File: config.mk
export PLATFORM = asap7
export DESIGN_NAME = ifetch_buffer
export DESIGN_NICKNAME = d
export VERILOG_FILES = /design/src/rtl/ifetch_buffer.sv
export SDC_FILE = /design/constraint.sdc
export NUM_CORES = 1
export LEC_CHECK = 0
export BUFFER_PORTS_ARGS = -buffer_cell BUFx2_ASAP7_75t_R
export CAP_MARGIN = 20
export CORE_ASPECT_RATIO = 1.4
export CORE_MARGIN = 3
export CORE_UTILIZATION = 25
export CORNER = TC
export DETAILED_ROUTE_END_ITERATION = 8
export HOLD_SLACK_MARGIN = 10.0
export SETUP_SLACK_MARGIN = 2.0
export SYNTH_ARGS = -nofsm -noshare
export SYNTH_HDL_FRONTEND = slang
export SYNTH_SLANG_ARGS = --single-unit
File: constraint.sdc
# times in ps, capacitances in fF
create_clock -name pc_clk -period 840 [get_ports pc_clk]
set_clock_uncertainty 15 [all_clocks]
set_input_delay 168 -clock pc_clk [delete_from_list [all_inputs] [get_ports pc_clk]]
set_output_delay 168 -clock pc_clk [all_outputs]
set_load 5 [all_outputs]
File: src/rtl/ifetch_buffer.sv
// ifetch_buffer: single-outstanding instruction fetch feeding a 2-entry decode FIFO.
// Build option: define IFETCH_BYPASS_EN to forward a response straight to decode when the FIFO is empty.

package ifetch_buffer_pkg;
    localparam int unsigned XLEN  = 32;
    localparam int unsigned DEPTH = 2;
    localparam int unsigned CNT_W = $clog2(DEPTH + 1);

    typedef struct packed {
        logic [XLEN-1:0] pc;
        logic [XLEN-1:0] inst;
    } fetch_entry_t;
endpackage

module ifetch_buffer
    import ifetch_buffer_pkg::*;
(
    input  logic            pc_clk,
    input  logic            rst,
    input  logic [XLEN-1:0] pc_addr,
    output logic [XLEN-1:0] pc_plus4,
    output logic            pc_advance,
    input  logic            flush,
    output logic            imem_req,
    output logic [XLEN-1:0] imem_addr,
    input  logic            imem_ack,
    input  logic [XLEN-1:0] imem_rdata,
    output logic            id_valid,
    output logic [XLEN-1:0] id_inst,
    output logic [XLEN-1:0] id_pc,
    input  logic            id_ready
);

    typedef enum logic [1:0] {
        S_IDLE = 2'd0,
        S_REQ  = 2'd1,
        S_DROP = 2'd2
    } state_t;

    state_t             state;
    logic [CNT_W-1:0]   count;
    fetch_entry_t       head;
    fetch_entry_t       tail;
    fetch_entry_t       new_entry;
    logic               ack_ok;
    logic               bypass;
    logic               fifo_valid;
    logic               push;
    logic               pop;

    assign pc_plus4   = pc_addr + XLEN'(4);
    assign new_entry  = '{pc: imem_addr, inst: imem_rdata};

    // A response counts only when it answers a live (non-dropped) request and no redirect is in progress.
    assign ack_ok     = (state == S_REQ) && imem_ack && !flush && !rst;
    assign pc_advance = ack_ok;
    assign fifo_valid = (count != '0);

`ifdef IFETCH_BYPASS_EN
    assign bypass     = ack_ok && !fifo_valid && id_ready;
`else
    assign bypass     = 1'b0;
`endif

    assign push       = ack_ok && !bypass;
    assign pop        = fifo_valid && id_ready;
    assign id_valid   = fifo_valid || bypass;
    assign id_inst    = bypass ? imem_rdata : head.inst;
    assign id_pc      = bypass ? imem_addr  : head.pc;

    // Request FSM; a request, once raised, stays up until the memory acknowledges it.
    always_ff @(posedge pc_clk) begin
        if (rst) begin
            state     <= S_IDLE;
            imem_req  <= 1'b0;
            imem_addr <= '0;
        end else begin
            unique case (state)
                S_IDLE: begin
                    if (!flush && (count < CNT_W'(DEPTH))) begin
                        state     <= S_REQ;
                        imem_req  <= 1'b1;
                        imem_addr <= pc_addr;
                    end
                end
                S_REQ: begin
                    if (imem_ack) begin
                        state    <= S_IDLE;
                        imem_req <= 1'b0;
                    end else if (flush) begin
                        state    <= S_DROP;
                    end
                end
                S_DROP: begin
                    if (imem_ack) begin
                        state    <= S_IDLE;
                        imem_req <= 1'b0;
                    end
                end
                default: begin
                    state    <= S_IDLE;
                    imem_req <= 1'b0;
                end
            endcase
        end
    end

    // Shift-style FIFO: head always drives decode, so an empty FIFO keeps showing the last entry.
    always_ff @(posedge pc_clk) begin
        if (rst) begin
            count <= '0;
            head  <= '0;
            tail  <= '0;
        end else if (flush) begin
            count <= '0;
        end else begin
            count <= count + CNT_W'(push) - CNT_W'(pop);
            if (bypass) begin
                head <= new_entry;
            end
            unique case ({push, pop})
                2'b10: begin
                    if (count == '0) begin
                        head <= new_entry;
                    end else begin
                        tail <= new_entry;
                    end
                end
                2'b01: begin
                    if (count == CNT_W'(DEPTH)) begin
                        head <= tail;
                    end
                end
                2'b11: begin
                    if (count == CNT_W'(1)) begin
                        head <= new_entry;
                    end else begin
                        head <= tail;
                        tail <= new_entry;
                    end
                end
                default: begin
                end
            endcase
        end
    end

endmodule

Word-level counts from Yosys, hierarchy flattened
Cells that the tools add are included.
{"block": "word_totals", "regBits": 165, "in_bits": 69, "out_inout_bits": 131, "wordCells": 62}
{"block": "op_classes", "addsub": 3, "magnitude_cmp": 1, "n_eq_ne": 15, "mux": 15, "bitwise": 1, "reduce_logical": 19}
{"operator": "2-to-1 mux 64 bit", "count": 5}
{"operator": "one-hot mux 64 bit (3 select lines)", "count": 1}
{"operator": "one-hot mux 64 bit (2 select lines)", "count": 1}
{"operator": "adder 32 x 3 -> 32 bit, second input constant", "count": 1}
{"operator": "inequality test 2 bit, second input constant", "count": 6}
{"operator": "== test 2 bit, second input constant", "count": 4}
{"operator": "2-to-1 mux 2 bit", "count": 4}
{"operator": "AND reduction 4 bit", "count": 2}
{"operator": "== test 2 x 1 -> 1 bit, second input constant", "count": 3}
{"operator": "one-hot mux 2 bit (3 select lines)", "count": 1}
{"operator": "logical AND 1 bit", "count": 5}
{"operator": "logical NOT 2 bit", "count": 2}
{"operator": "AND reduction 2 bit", "count": 2}
{"operator": "nonzero test 2 bit", "count": 2}
{"operator": "OR reduction 2 bit", "count": 2}
{"operator": "inequality test 3 bit, second input constant", "count": 1}
{"operator": "AND reduction 3 bit", "count": 1}
{"operator": "nonzero test 3 bit", "count": 1}
{"operator": "adder 2 x 1 -> 2 bit", "count": 1}
{"operator": "logical NOT 1 bit", "count": 2}
{"operator": "less-than comparator 2 bit, second input constant", "count": 1}
{"operator": "2-to-1 mux 1 bit", "count": 2}
{"operator": "inequality test 2 x 1 -> 1 bit, second input constant", "count": 1}
{"operator": "one-hot mux 1 bit (2 select lines)", "count": 1}
{"operator": "other kinds (2)", "count": 2}

Logic depth before layout (Yosys ltp)
Gate-level depths: netlist (run 1).
{"block": "logic_depth", "depth_word": 7, "depth_mapped": 8, "ltp_nobuf": 5}

Worst setup path before layout (run 1)
Ideal clock, no wire load.
{"block": "synth_path", "path_type": "input to output", "startpoint": "input port pc_addr[6]", "endpoint": "output port pc_plus4[31]", "arrival_time_ps": 377.3, "t_required_ps": 657.0, "slack_ps": 279.7, "stages": 5, "path_buffers": 0, "cell_sequence": "AND5x2 -> AND5x1 -> AND4x1 -> AND3x1 -> XOR2x2"}
{"block": "synth_between", "elab_chain_len": 1}
{"element": "from (decl)", "line": "20", "text": "input logic [XLEN-1:0] pc_addr,"}
{"element": "adder 32 x 3 -> 32 bit", "line": "51", "text": "assign pc_plus4 = pc_addr + XLEN'(4);"}
{"element": "to (decl)", "line": "21", "text": "output logic [XLEN-1:0] pc_plus4,"}
No other way between the ends.

Worst setup path in the final report (run 1)
{"block": "layout_path", "startpoint": "input port pc_addr[5]", "endpoint": "output port pc_plus4[31]"}
The elaborated chain is that of the path after synthesis.

==> results of run 1 <==
-- through the flow --
step	worst slack [ps]	instances	total power, W
after floorplan	280	818	0.000295
after global placement	210	1138	0.000316
after detailed placement	208	1138	0.000317
after CTS	208	1169	0.000594
after global routing	203	1169	0.000604
final	212	1169	0.000589
-- Yosys cell counts --
library cell / instances
OR5x1: 2
INVx1: 106
OR2x2: 2
AO21x1: 69
NAND2x1: 174
BUFx4f: 5
OA21x2: 2
BUFx6f: 7
AND4x1: 10
OR3x1: 1
NAND3x1: 1
OA211x2: 98
NOR2x1: 2
BUFx3: 12
AO32x1: 64
DFFHQNx1: 165
AND3x1: 12
OR4x2: 1
BUFx2: 43
XOR2x2: 17
OR4x1: 3
AND2x2: 2
AND5x2: 1
AND5x1: 4
NOR2x2: 1
AND2x4: 1
XNOR2x2: 12
AOI21x1: 1
-- routing by layer --
layer	up-vias	GRT usage [%]	wire length [microns]
M5	4	2.20	190
M1	3132	-	-
M7	-	0	3
M3	485	9.37	1360
M6	2	0	0
M2	4340	9.62	1090
M4	131	3.64	435
-- cells by family (layout without fill, tap and decap cells) --
family | Yosys count | count (layout) | synth area share, %
AO/OA/AOI/OAI | 234 | 234 | 23.3
XOR/XNOR | 29 | 29 | 4.30
AND/OR/NAND/NOR | 217 | 217 | 18.3
flip-flops | 165 | 165 | 44.5
buffers and inverters | 173 | 344 | 9.63
-- registers in the layout, summed over array words and instances, names as in the netlist --
| signal | cells |
|---|---|
| count | 2 |
| head | 64 |
| imem_addr | 32 |
| imem_req | 1 |
| state | 2 |
| tail | 64 |
-- tightest hold or removal path, cell delays in order, from the launching register on --
cell and delay, ps:
DFFHQNx1 48, INVx1 9, AO32x1 19
-- power breakdown --
part	switching, W	total [W]	leakage [nW]	internal [W]
sequential	0.00000328	0.000244	36.4	0.000241
clock	0.000105	0.000280	11.5	0.000175
combinational	0.0000385	0.0000646	75.1	0.0000261
total	0.000147	0.000589	123	0.000442
-- how the worst max path moves through the flow --
stage | depth (start not counted) | end | startpoint | slack (ps)
after global placement | 7 | pc_plus4[31] | pc_addr[5] | 210
after global routing | 7 | pc_plus4[31] | pc_addr[5] | 203
final | 7 | pc_plus4[31] | pc_addr[5] | 212
after CTS | 7 | pc_plus4[31] | pc_addr[5] | 208
after detailed placement | 7 | pc_plus4[31] | pc_addr[5] | 208
after floorplan | 5 | pc_plus4[31] | pc_addr[6] | 280
-- layout make-up --
| cell class | instances | area (sq um) | area share (%) |
|---|---|---|---|
| multi-input cells | 480 | 49.7 | 38.0 |
| flip-flops and latches | 165 | 48.1 | 36.8 |
| repair buffers | 207 | 15.5 | 11.9 |
| clock buffers | 24 | 6.81 | 5.21 |
| well taps | 180 | 5.25 | 4.02 |
| inverters | 106 | 4.65 | 3.56 |
| clock inverters | 7 | 0.671 | 0.513 |
==> summary.txt, run 1 <==
Worst setup path
  • CP Max Fanout: 6
  • Slowest cell on crit path: AND5x1
  • Biggest cell delay along the critical path: 62 ps
  • R2R depth: 6
  • CP bufs+invs: 2
  • Worst flop-to-flop path startpoint: state[1]
  • Reg2reg end: tail[36]
  • Crit start category: input pin
  • Worst Path Required: 657 ps
  • Delay-heaviest family, CP: simple AND/OR/NAND/NOR gates
  • Reg2reg setup slack: 420 ps
  • CP endpoint kind: primary output
  • Crit path DAT: 445 ps
  • Critical path class: in2out
  • CP Cell Sequence: BUFx2 > AND5x2 > AND5x1 > AND4x1 > AND3x1 > XOR2x2 > BUFx2
  • CP dominant cell by count: BUFx2

Floorplanning
  • Row cnt: 90
  • Die ar.: 722 sq um
  • IO Count: 200
  • Initial Utilization: 25.4%
  • Core box area: 426 sq um
  • Die height: 30.6 microns
  • Width of the die: 23.6 microns

Clock network
  • Clk buf depth: 2
  • Clk root buf: BUFx8
  • CTS clk-pin slew, worst paths: 14 ps
  • Clock latency on the worst-skew pair: 81 ps
  • CTS Hold Buffers Added: 0
  • Htree depth: 4
  • Clk sinks: 165
  • CTS resizes: 0
  • CTS buffer count: 17
  • TritonCTS clock tree: done
  • Post-CTS Setup Bufs: 0

STA
  • Fin crit period: 628 ps
  • Setup TNS: 0 ps
  • Final Setup Violations: 0
  • Max-slew violations: 0
  • RSZ-0062 raised after global routing: false
  • Worst Tran Pin Value: 224 ps
  • Fmax: 1590 MHz
  • Final hold violations: 0
  • Worst slew margin relative to its limit: 30.0%
  • Final Cycle Share: 74.7%
  • Min Hold Slack: 48.0 ps

Hold path
  • Hold endpoint: head[57]
  • Hold WC Path Type: reg2reg
  • Hold Crit Depth: 2
  • Hold wc startpoint: head[57]

Finish
  • Most common cell after layout, fill and taps aside: BUFx2
  • Area grow syn2layout: 20.8%
  • FILL cells: 1918
  • Commonest non-fill, non-tap cells in the layout: BUFx2, NAND2x1, DFFHQNx1
  • Post-Route Utilization: 30.6%
  • Post-route cell area: 131 sq um
  • Final net count: 1046
  • Ant diodes: 0
  • Layout cell share with drive strength beyond 1: 38.1%

Synthesis
  • Syn Area/Cell: 0.132 sq um
  • Register bit total from synthesis: 165
  • Share of the synthesized area in the top cell type: 44.5%
  • Synthesized instance count: 818
  • Syn nets: 887
  • Netlist Area Pre-Place: 108 sq um
  • Synth cell types: 28
  • Post-synthesis sequential area ratio: 44.5%
  • Synth area leader: DFFHQNx1
  • Dominant cells by area after synthesis: DFFHQNx1, NAND2x1, OA211x2, AO32x1, AO21x1
  • Yosys warnings: 1

Detailed routing
  • Via/cell ratio: 6.92
  • Post-Route WL: 3090 microns
  • Drt wl/cell: 2.64 microns
  • 1st-pass router iterations: 4
  • ANT nets after route: 0
  • DRC viols: 0
  • DR iter-0 viols: 165
  • Routed vias: 8094

Flow run
  • MaxCap Viol Count: 0

Placement
  • Dpl cell area: 123 sq um
  • HPWL after DPL: 2190 microns
  • PortBufs: 199
  • Placer Congestion: 0.550

Power and ir drop
  • Cell Pwr Density: 4510 nW/um^2
  • Peak supply drop: 1.62 mV
  • P_leak: 123 nW

Global routing
  • Gr usage total: 5.03%
  • First-pass GRT wire length: 4460 microns
  • Total global routing overflow: 0
  • Largest net degree at the start of global routing: 65
  • Vias in the first global route: 7183

Status
  • Status: finished clean
Note: power is estimated with default switching activity, not from simulation.
==> run 2, diff against run 1 <==
- ABC_AREA: not set -> 1
- clock period: 840 -> 590 ps (I/O delays scaled with it)
==> summary.txt, run 2 <==
Synthesis
  • Yosys warnings: 1 (unchanged)
  • Primary FF master, synth: DFFHQNx1
  • Synth top cells by count: DFFHQNx1, INVx1, AOI21x1
  • Register bit total from synthesis: 165 (unchanged)
  • Dominant cells by area after synthesis: DFFHQNx1, NOR3x1, AOI21x1, OAI21x1, NOR2x1
  • Synth area leader: DFFHQNx1
  • Post-synthesis sequential area ratio: 34.0% (-10 points)
  • Synth cell types: 28 (unchanged)
  • Synthesized instance count: 1085 (+33%)
  • Share of the synthesized area in the top cell type: 34.0% (-10 points)
  • Count leader, synth: DFFHQNx1
  • Netlist Area Pre-Place: 141 sq um (+31%)
  • Syn nets: 1154 (+30%)
  • Async set-or-reset flop fraction in the synthesized netlist: 0% (unchanged)
  • Syn Area/Cell: 0.130 sq um (-1.5%)

Detailed routing
  • 1st-pass router iterations: 4 (unchanged)
  • Routed vias: 9726 (+20%)
  • Drt wl/cell: 2.70 microns (+2.3%)
  • Via/cell ratio: 6.69 (-3.4%)
  • DR iter-0 viols: 138 (-16%)
  • ANT nets after route: 0 (unchanged)
  • DRC viols: 0 (unchanged)
  • Post-Route WL: 3930 microns (+27%)

STA
  • RSZ-0062 raised after global routing: false
  • Fmax: 1980 MHz
  • Final Cycle Share: 85.7%
  • Max-slew violations: 0 (unchanged)
  • Final Setup Violations: 0 (unchanged)
  • Worst Tran Pin Value: 271 ps (+47.4 ps)
  • Fin crit period: 506 ps
  • Setup TNS: 0 ps (unchanged)
  • Final hold violations: 0 (unchanged)
  • Min Hold Slack: 46.1 ps (-1.93 ps)
  • Worst slew margin relative to its limit: 15.2% (-15 points)

Power and ir drop
  • Overall Power: 0.000869 W (+47%)
  • Seq pwr share: 40.7% (-0.8 points)
  • Cell Pwr Density: 5270 nW/um^2 (+17%)
  • P_int: 0.000635 W (+44%)
  • Clock share of power: 46.0% (-1.6 points)
  • P_sw: 0.000233 W (+59%)
  • Sw Share: 26.9% (+2.0 points)
  • Comb pwr share: 13.3% (+2.3 points)
  • P_leak: 143 nW (+16%)
  • Peak supply drop: 2.40 mV (+48%)

Clock network
  • Clock latency on the worst-skew pair: 81 ps (about the same)
  • Clk sinks: 165 (unchanged)
  • CTS buffer count: 17 (unchanged)
  • CTS Hold Buffers Added: 0 (unchanged)
  • Post-CTS Setup Bufs: 0 (unchanged)
  • Htree depth: 4 (unchanged)
  • TritonCTS clock tree: done
  • Clk buf depth: 2 (unchanged)
  • CTS resizes: 0 (unchanged)
  • Clk root buf: BUFx8
  • CTS clk-pin slew, worst paths: 16 ps (+2 ps)

Finish
  • Area grow syn2layout: 16.5%
  • FILL cells: 2524 (+32%)
  • Post-Route Utilization: 29.6% (-1.1 points)
  • Largest regs: head (64), tail (64), imem_addr (32)
  • Most common cell after layout, fill and taps aside: BUFx2
  • Ant diodes: 0 (unchanged)
  • Fin cells: 1454 (+24%)
  • Final net count: 1304 (+25%)
  • Layout cell share with drive strength beyond 1: 31.7% (-6.5 points)
  • Commonest non-fill, non-tap cells in the layout: BUFx2, DFFHQNx1, INVx1

Worst setup path
  • CP Cell Sequence: BUFx2 > NAND2x1 > NOR2x1 > NAND2x1 > NOR2x1 > NAND2x1 > XNOR2x2 > BUFx2
  • Critical path class: in2out
  • Crit start category: input pin
  • CP endpoint kind: primary output
  • Worst Path Required: 457 ps (-200 ps)
  • CP Max Fanout: 7 (+1)
  • Crit path DAT: 373 ps (-72 ps)
  • CP dominant cell by count: NAND2x1
  • Biggest cell delay along the critical path: 47 ps (-14 ps)
  • Slowest cell on crit path: NAND2x1
  • Delay-heaviest family, CP: simple AND/OR/NAND/NOR gates
  • CP bufs+invs: 2 (unchanged)

Global routing
  • First-pass GRT wire length: 5750 microns (+29%)
  • GRT M2 Usage: 9.69% (+0.071 points)
  • GR Util M3: 10.4% (+1.0 points)
  • Vias in the first global route: 9202 (+28%)
  • Total global routing overflow: 0 (unchanged)
  • Global-route track usage on M4: 3.45% (-0.19 points)
  • GRT busiest layer: M3
  • Gr usage total: 5.34% (+0.30 points)
  • Largest net degree at the start of global routing: 71 (+9.2%)

Floorplanning
  • Width of the die: 26.1 microns (+11%)
  • Core box area: 557 sq um (+31%)
  • Die height: 34.1 microns (+12%)
  • Initial Utilization: 25.4% (about the same)
  • Row cnt: 103 (+14%)
  • Die ar.: 891 sq um (+23%)
  • IO Count: 200 (unchanged)

Placement
  • # placed instances: 1422 (+25%)
  • HPWL after DPL: 3010 microns (+37%)
  • PortBufs: 199 (unchanged)
  • Placer Congestion: 0.540 (-1.8%)

Hold path
  • Hold WC Path Type: in2reg

Status
  • Status: finished clean

Flow run
  • MaxCap Viol Count: 0 (unchanged)
==> run 2: worst paths after layout <==
| kind | start | to | slack, ps | depth (start not counted) |
|---|---|---|---|---|
| setup / recovery | pc_addr[2] | pc_plus4[27] | 84 | 8 |
| hold / removal | imem_rdata[8] | tail[8] | 46 | 2 |
| hold reg to reg | imem_req | imem_req | 53 | 2 |
| setup reg to reg | state[1] | head[40] | 196 | 8 |
==> run 2: area by class of cell <==
cell class              count  area, sq um  share of cell area (%)
well taps                 206         6.01                    3.65
clock inverters             6        0.816                   0.495
clock buffers              26         6.85                    4.16
flip-flops and latches    165         48.1                    29.2
multi-input cells         677         79.4                    48.2
inverters                 161         7.19                    4.36
repair buffers            213         16.4                    9.95
==> run 2: cells by family (layout without fill, tap and decap cells) <==
| family | count (synthesis) | after routing | share of synthesized area [%] |
|---|---|---|---|
| XOR/XNOR | 25 | 25 | 2.84 |
| AND/OR/NAND/NOR | 346 | 346 | 28.9 |
| flip-flops | 165 | 165 | 34.0 |
| AO/OA/AOI/OAI | 306 | 306 | 24.5 |
| buffers and inverters | 243 | 406 | 9.81 |
==> run 2: metal layers <==
metal / wire length, microns / vias to the layer above
M1: - / 3848
M2: 1330 / 5340
M3: 1820 / 402
M4: 488 / 136
M5: 282 / 0
M6: 0 / 0
M7: 0 / -
==> run 2: power groups by stage <==
stage / combinational (W) / sequential (W) / clock, W
2_1_floorplan: 0.0000828 / 0.000361 / 0
3_3_place_gp: 0.000117 / 0.000363 / 0
3_5_place_dp: 0.000117 / 0.000363 / 0
4_1_cts: 0.000118 / 0.000354 / 0.000406
5_1_grt: 0.000122 / 0.000353 / 0.000418
6_report: 0.000116 / 0.000353 / 0.000400
==> run 2: through the flow <==
step                worst slack, ps  cell area [sq um]
finish                         84.3                165
global route                   72.4                165
CTS                            82.9                165
detailed placement             84.5                157
global placement               89.1                157
floorplan                       150                141
==> run 3, diff against run 2 <==
- PLACE_DENSITY_LB_ADDON: not set -> 0.08
- clock period: 590 -> 420 ps (I/O delays scaled with it)
==> summary.txt, run 3 (synthesis gave the netlist of run 2 again) <==
Status
  • Status: finished clean

Detailed routing
  • Wire length on M3: 1890 microns (+3.5%)
  • Routed vias: 9618 (-1.1%)
  • Via/cell ratio: 6.41 (-4.2%)
  • Drt wl/cell: 2.72 microns (+0.74%)
  • Post-Route WL: 4080 microns (+4.0%)
  • DR iter-0 viols: 115 (-17%)
  • DRC viols: 0 (unchanged)
  • ANT nets after route: 0 (unchanged)
  • 1st-pass router iterations: 4 (unchanged)
  • DRT M2 WL: 1600 microns (+20%)
  • M4 Wirelength: 460 microns (-5.7%)

STA
  • Fmax: 2500 MHz
  • Final hold violations: 0 (unchanged)
  • RSZ-0062 raised after global routing: false
  • Setup TNS: 0 ps (unchanged)
  • Final Setup Violations: 0 (unchanged)
  • Max-slew violations: 0 (unchanged)
  • Fin crit period: 399 ps
  • Final Cycle Share: 95.1%
  • Worst Tran Pin Value: 184 ps (-87.6 ps)
  • Worst slew margin relative to its limit: 42.6% (+27 points)
  • Min Hold Slack: 24.4 ps (-21.7 ps)
  • Final WS setup: 20.8 ps (-63.6 ps)

Finish
  • Ant diodes: 0 (unchanged)
  • Final net count: 1351 (+3.6%)
  • Commonest non-fill, non-tap cells in the layout: BUFx2, DFFHQNx1, INVx1
  • Most common cell after layout, fill and taps aside: BUFx2
  • Largest regs: head (64), tail (64), imem_addr (32)
  • Layout cell share with drive strength beyond 1: 34.1% (+2.5 points)
  • FILL cells: 2645 (+4.8%)
  • Area grow syn2layout: 19.8%

Placement
  • HPWL after DPL: 3020 microns (+0.54%)
  • Placer Congestion: 0.532 (-1.5%)
  • PortBufs: 199 (unchanged)
  • Pre-CTS setup slack: 20.7 ps (-63.8 ps)

Clock network
  • Htree depth: 4 (unchanged)
  • CTS buffer count: 17 (unchanged)
  • Clock latency on the worst-skew pair: 81 ps (about the same)
  • Clk root buf: BUFx8
  • Clk sinks: 165 (unchanged)
  • Clk buf depth: 2 (unchanged)
  • TritonCTS clock tree: done
  • CTS clk-pin slew, worst paths: 15 ps (about the same)
  • CTS resizes: 0 (unchanged)

Flow run
  • MaxCap Viol Count: 0 (unchanged)

Worst setup path
  • Critical path class: in2out
  • Reg2reg end: head[20]
  • Crit start category: input pin
  • CP endpoint kind: primary output
  • CP Max Fanout: 6 (-1)
  • Worst flop-to-flop path startpoint: state[1]
  • R2R depth: 9 (+1)
  • Reg2reg setup slack: 70 ps (-126 ps)
  • Worst Path Required: 321 ps (-136 ps)
  • Crit path DAT: 300 ps (-72 ps)

Floorplanning
  • Core box area: 557 sq um (unchanged)
  • IO Count: 200 (unchanged)
  • Initial Utilization: 25.4% (unchanged)
  • Width of the die: 26.1 microns (unchanged)
  • Die height: 34.1 microns (unchanged)
  • Row cnt: 103 (unchanged)
  • Die ar.: 891 sq um (unchanged)

Global routing
  • Gr usage total: 5.52% (+0.18 points)
  • Total global routing overflow: 0 (unchanged)
  • Vias in the first global route: 9110 (-1.0%)
  • First-pass GRT wire length: 5940 microns (+3.4%)
  • Largest net degree at the start of global routing: 71 (unchanged)

Hold path
  • Hold Crit Depth: 2 (unchanged)
  • Hold wc startpoint: pc_addr[4]
  • Hold WC Path Type: in2reg
  • Hold endpoint: imem_addr[4]

Power and ir drop
  • Cell Pwr Density: 7520 nW/um^2 (+43%)
  • P_leak: 149 nW (+4.7%)
  • Overall Power: 0.00127 W (+47%)
  • Peak supply drop: 2.84 mV (+18%)
## run 3: cell types whose count changed in the layout (fill, tap and decap cells not counted), sizes merged
cell,delta
BUF,+48
INV,-1
## run 3: how the worst max path moves through the flow
| stage | startpoint | end | slack, ps | depth (start not counted) |
|---|---|---|---|---|
| 6_report | pc_addr[3] | pc_plus4[18] | 21 | 8 |
| 5_1_grt | pc_addr[3] | pc_plus4[22] | 12 | 8 |
| 4_1_cts | pc_addr[3] | pc_plus4[22] | 20 | 8 |
| 3_5_place_dp | pc_addr[3] | pc_plus4[18] | 21 | 8 |
| 3_3_place_gp | pc_addr[3] | pc_plus4[18] | 22 | 8 |
| 2_1_floorplan | pc_addr[2] | pc_plus4[27] | 48 | 6 |
## run 3: final cells by class
type	count	area [sq um]	share of cell area, %
multi-input combinational	677	79.4	46.9
sequential	165	48.1	28.4
timing repair buffer	260	20.3	12.0
clock buffer	27	7.65	4.52
inverter	161	7.19	4.24
tap	206	6.01	3.55
clock inverter	5	0.685	0.405
## run 3: metrics by stage
step,cell area (sq um),std cells,util (%)
2_1_floorplan,141,1085,-
3_3_place_gp,159,1437,28.5
3_5_place_dp,159,1437,28.5
4_1_cts,169,1501,30.4
5_1_grt,169,1501,30.4
6_report,169,1501,30.4
## run 3: critical path: stages
cell     delay [ps]
BUFx2            20
NAND2x1          16
NOR2x1           30
AND2x2           38
AND2x2           30
NAND2x1          17
XNOR2x2          36
BUFx2            27
## run 3: timing repair
action                                 CTS  global route
setup endpoints to repair                0             0
endpoints found under the hold margin   32             0
hold buffers                            32             0
setup buffers                            0             0
## run 3: per-layer routing
| layer | GRT usage [%] | share of wire, % | vias up |
|---|---|---|---|
| M1 | - | - | 3942 |
| M2 | 11.5 | 39 | 5203 |
| M3 | 10.7 | 46 | 369 |
| M4 | 3.11 | 11 | 104 |
| M5 | 1.66 | 3.4 | 0 |
| M6 | 0 | 0 | 0 |
| M7 | 0 | 0 | - |
## run 3: report_power, final
| part | internal [W] | switching, W |
|---|---|---|
| combinational | 0.0000639 | 0.000105 |
| clock | 0.000393 | 0.000215 |
| sequential | 0.000484 | 0.0000119 |
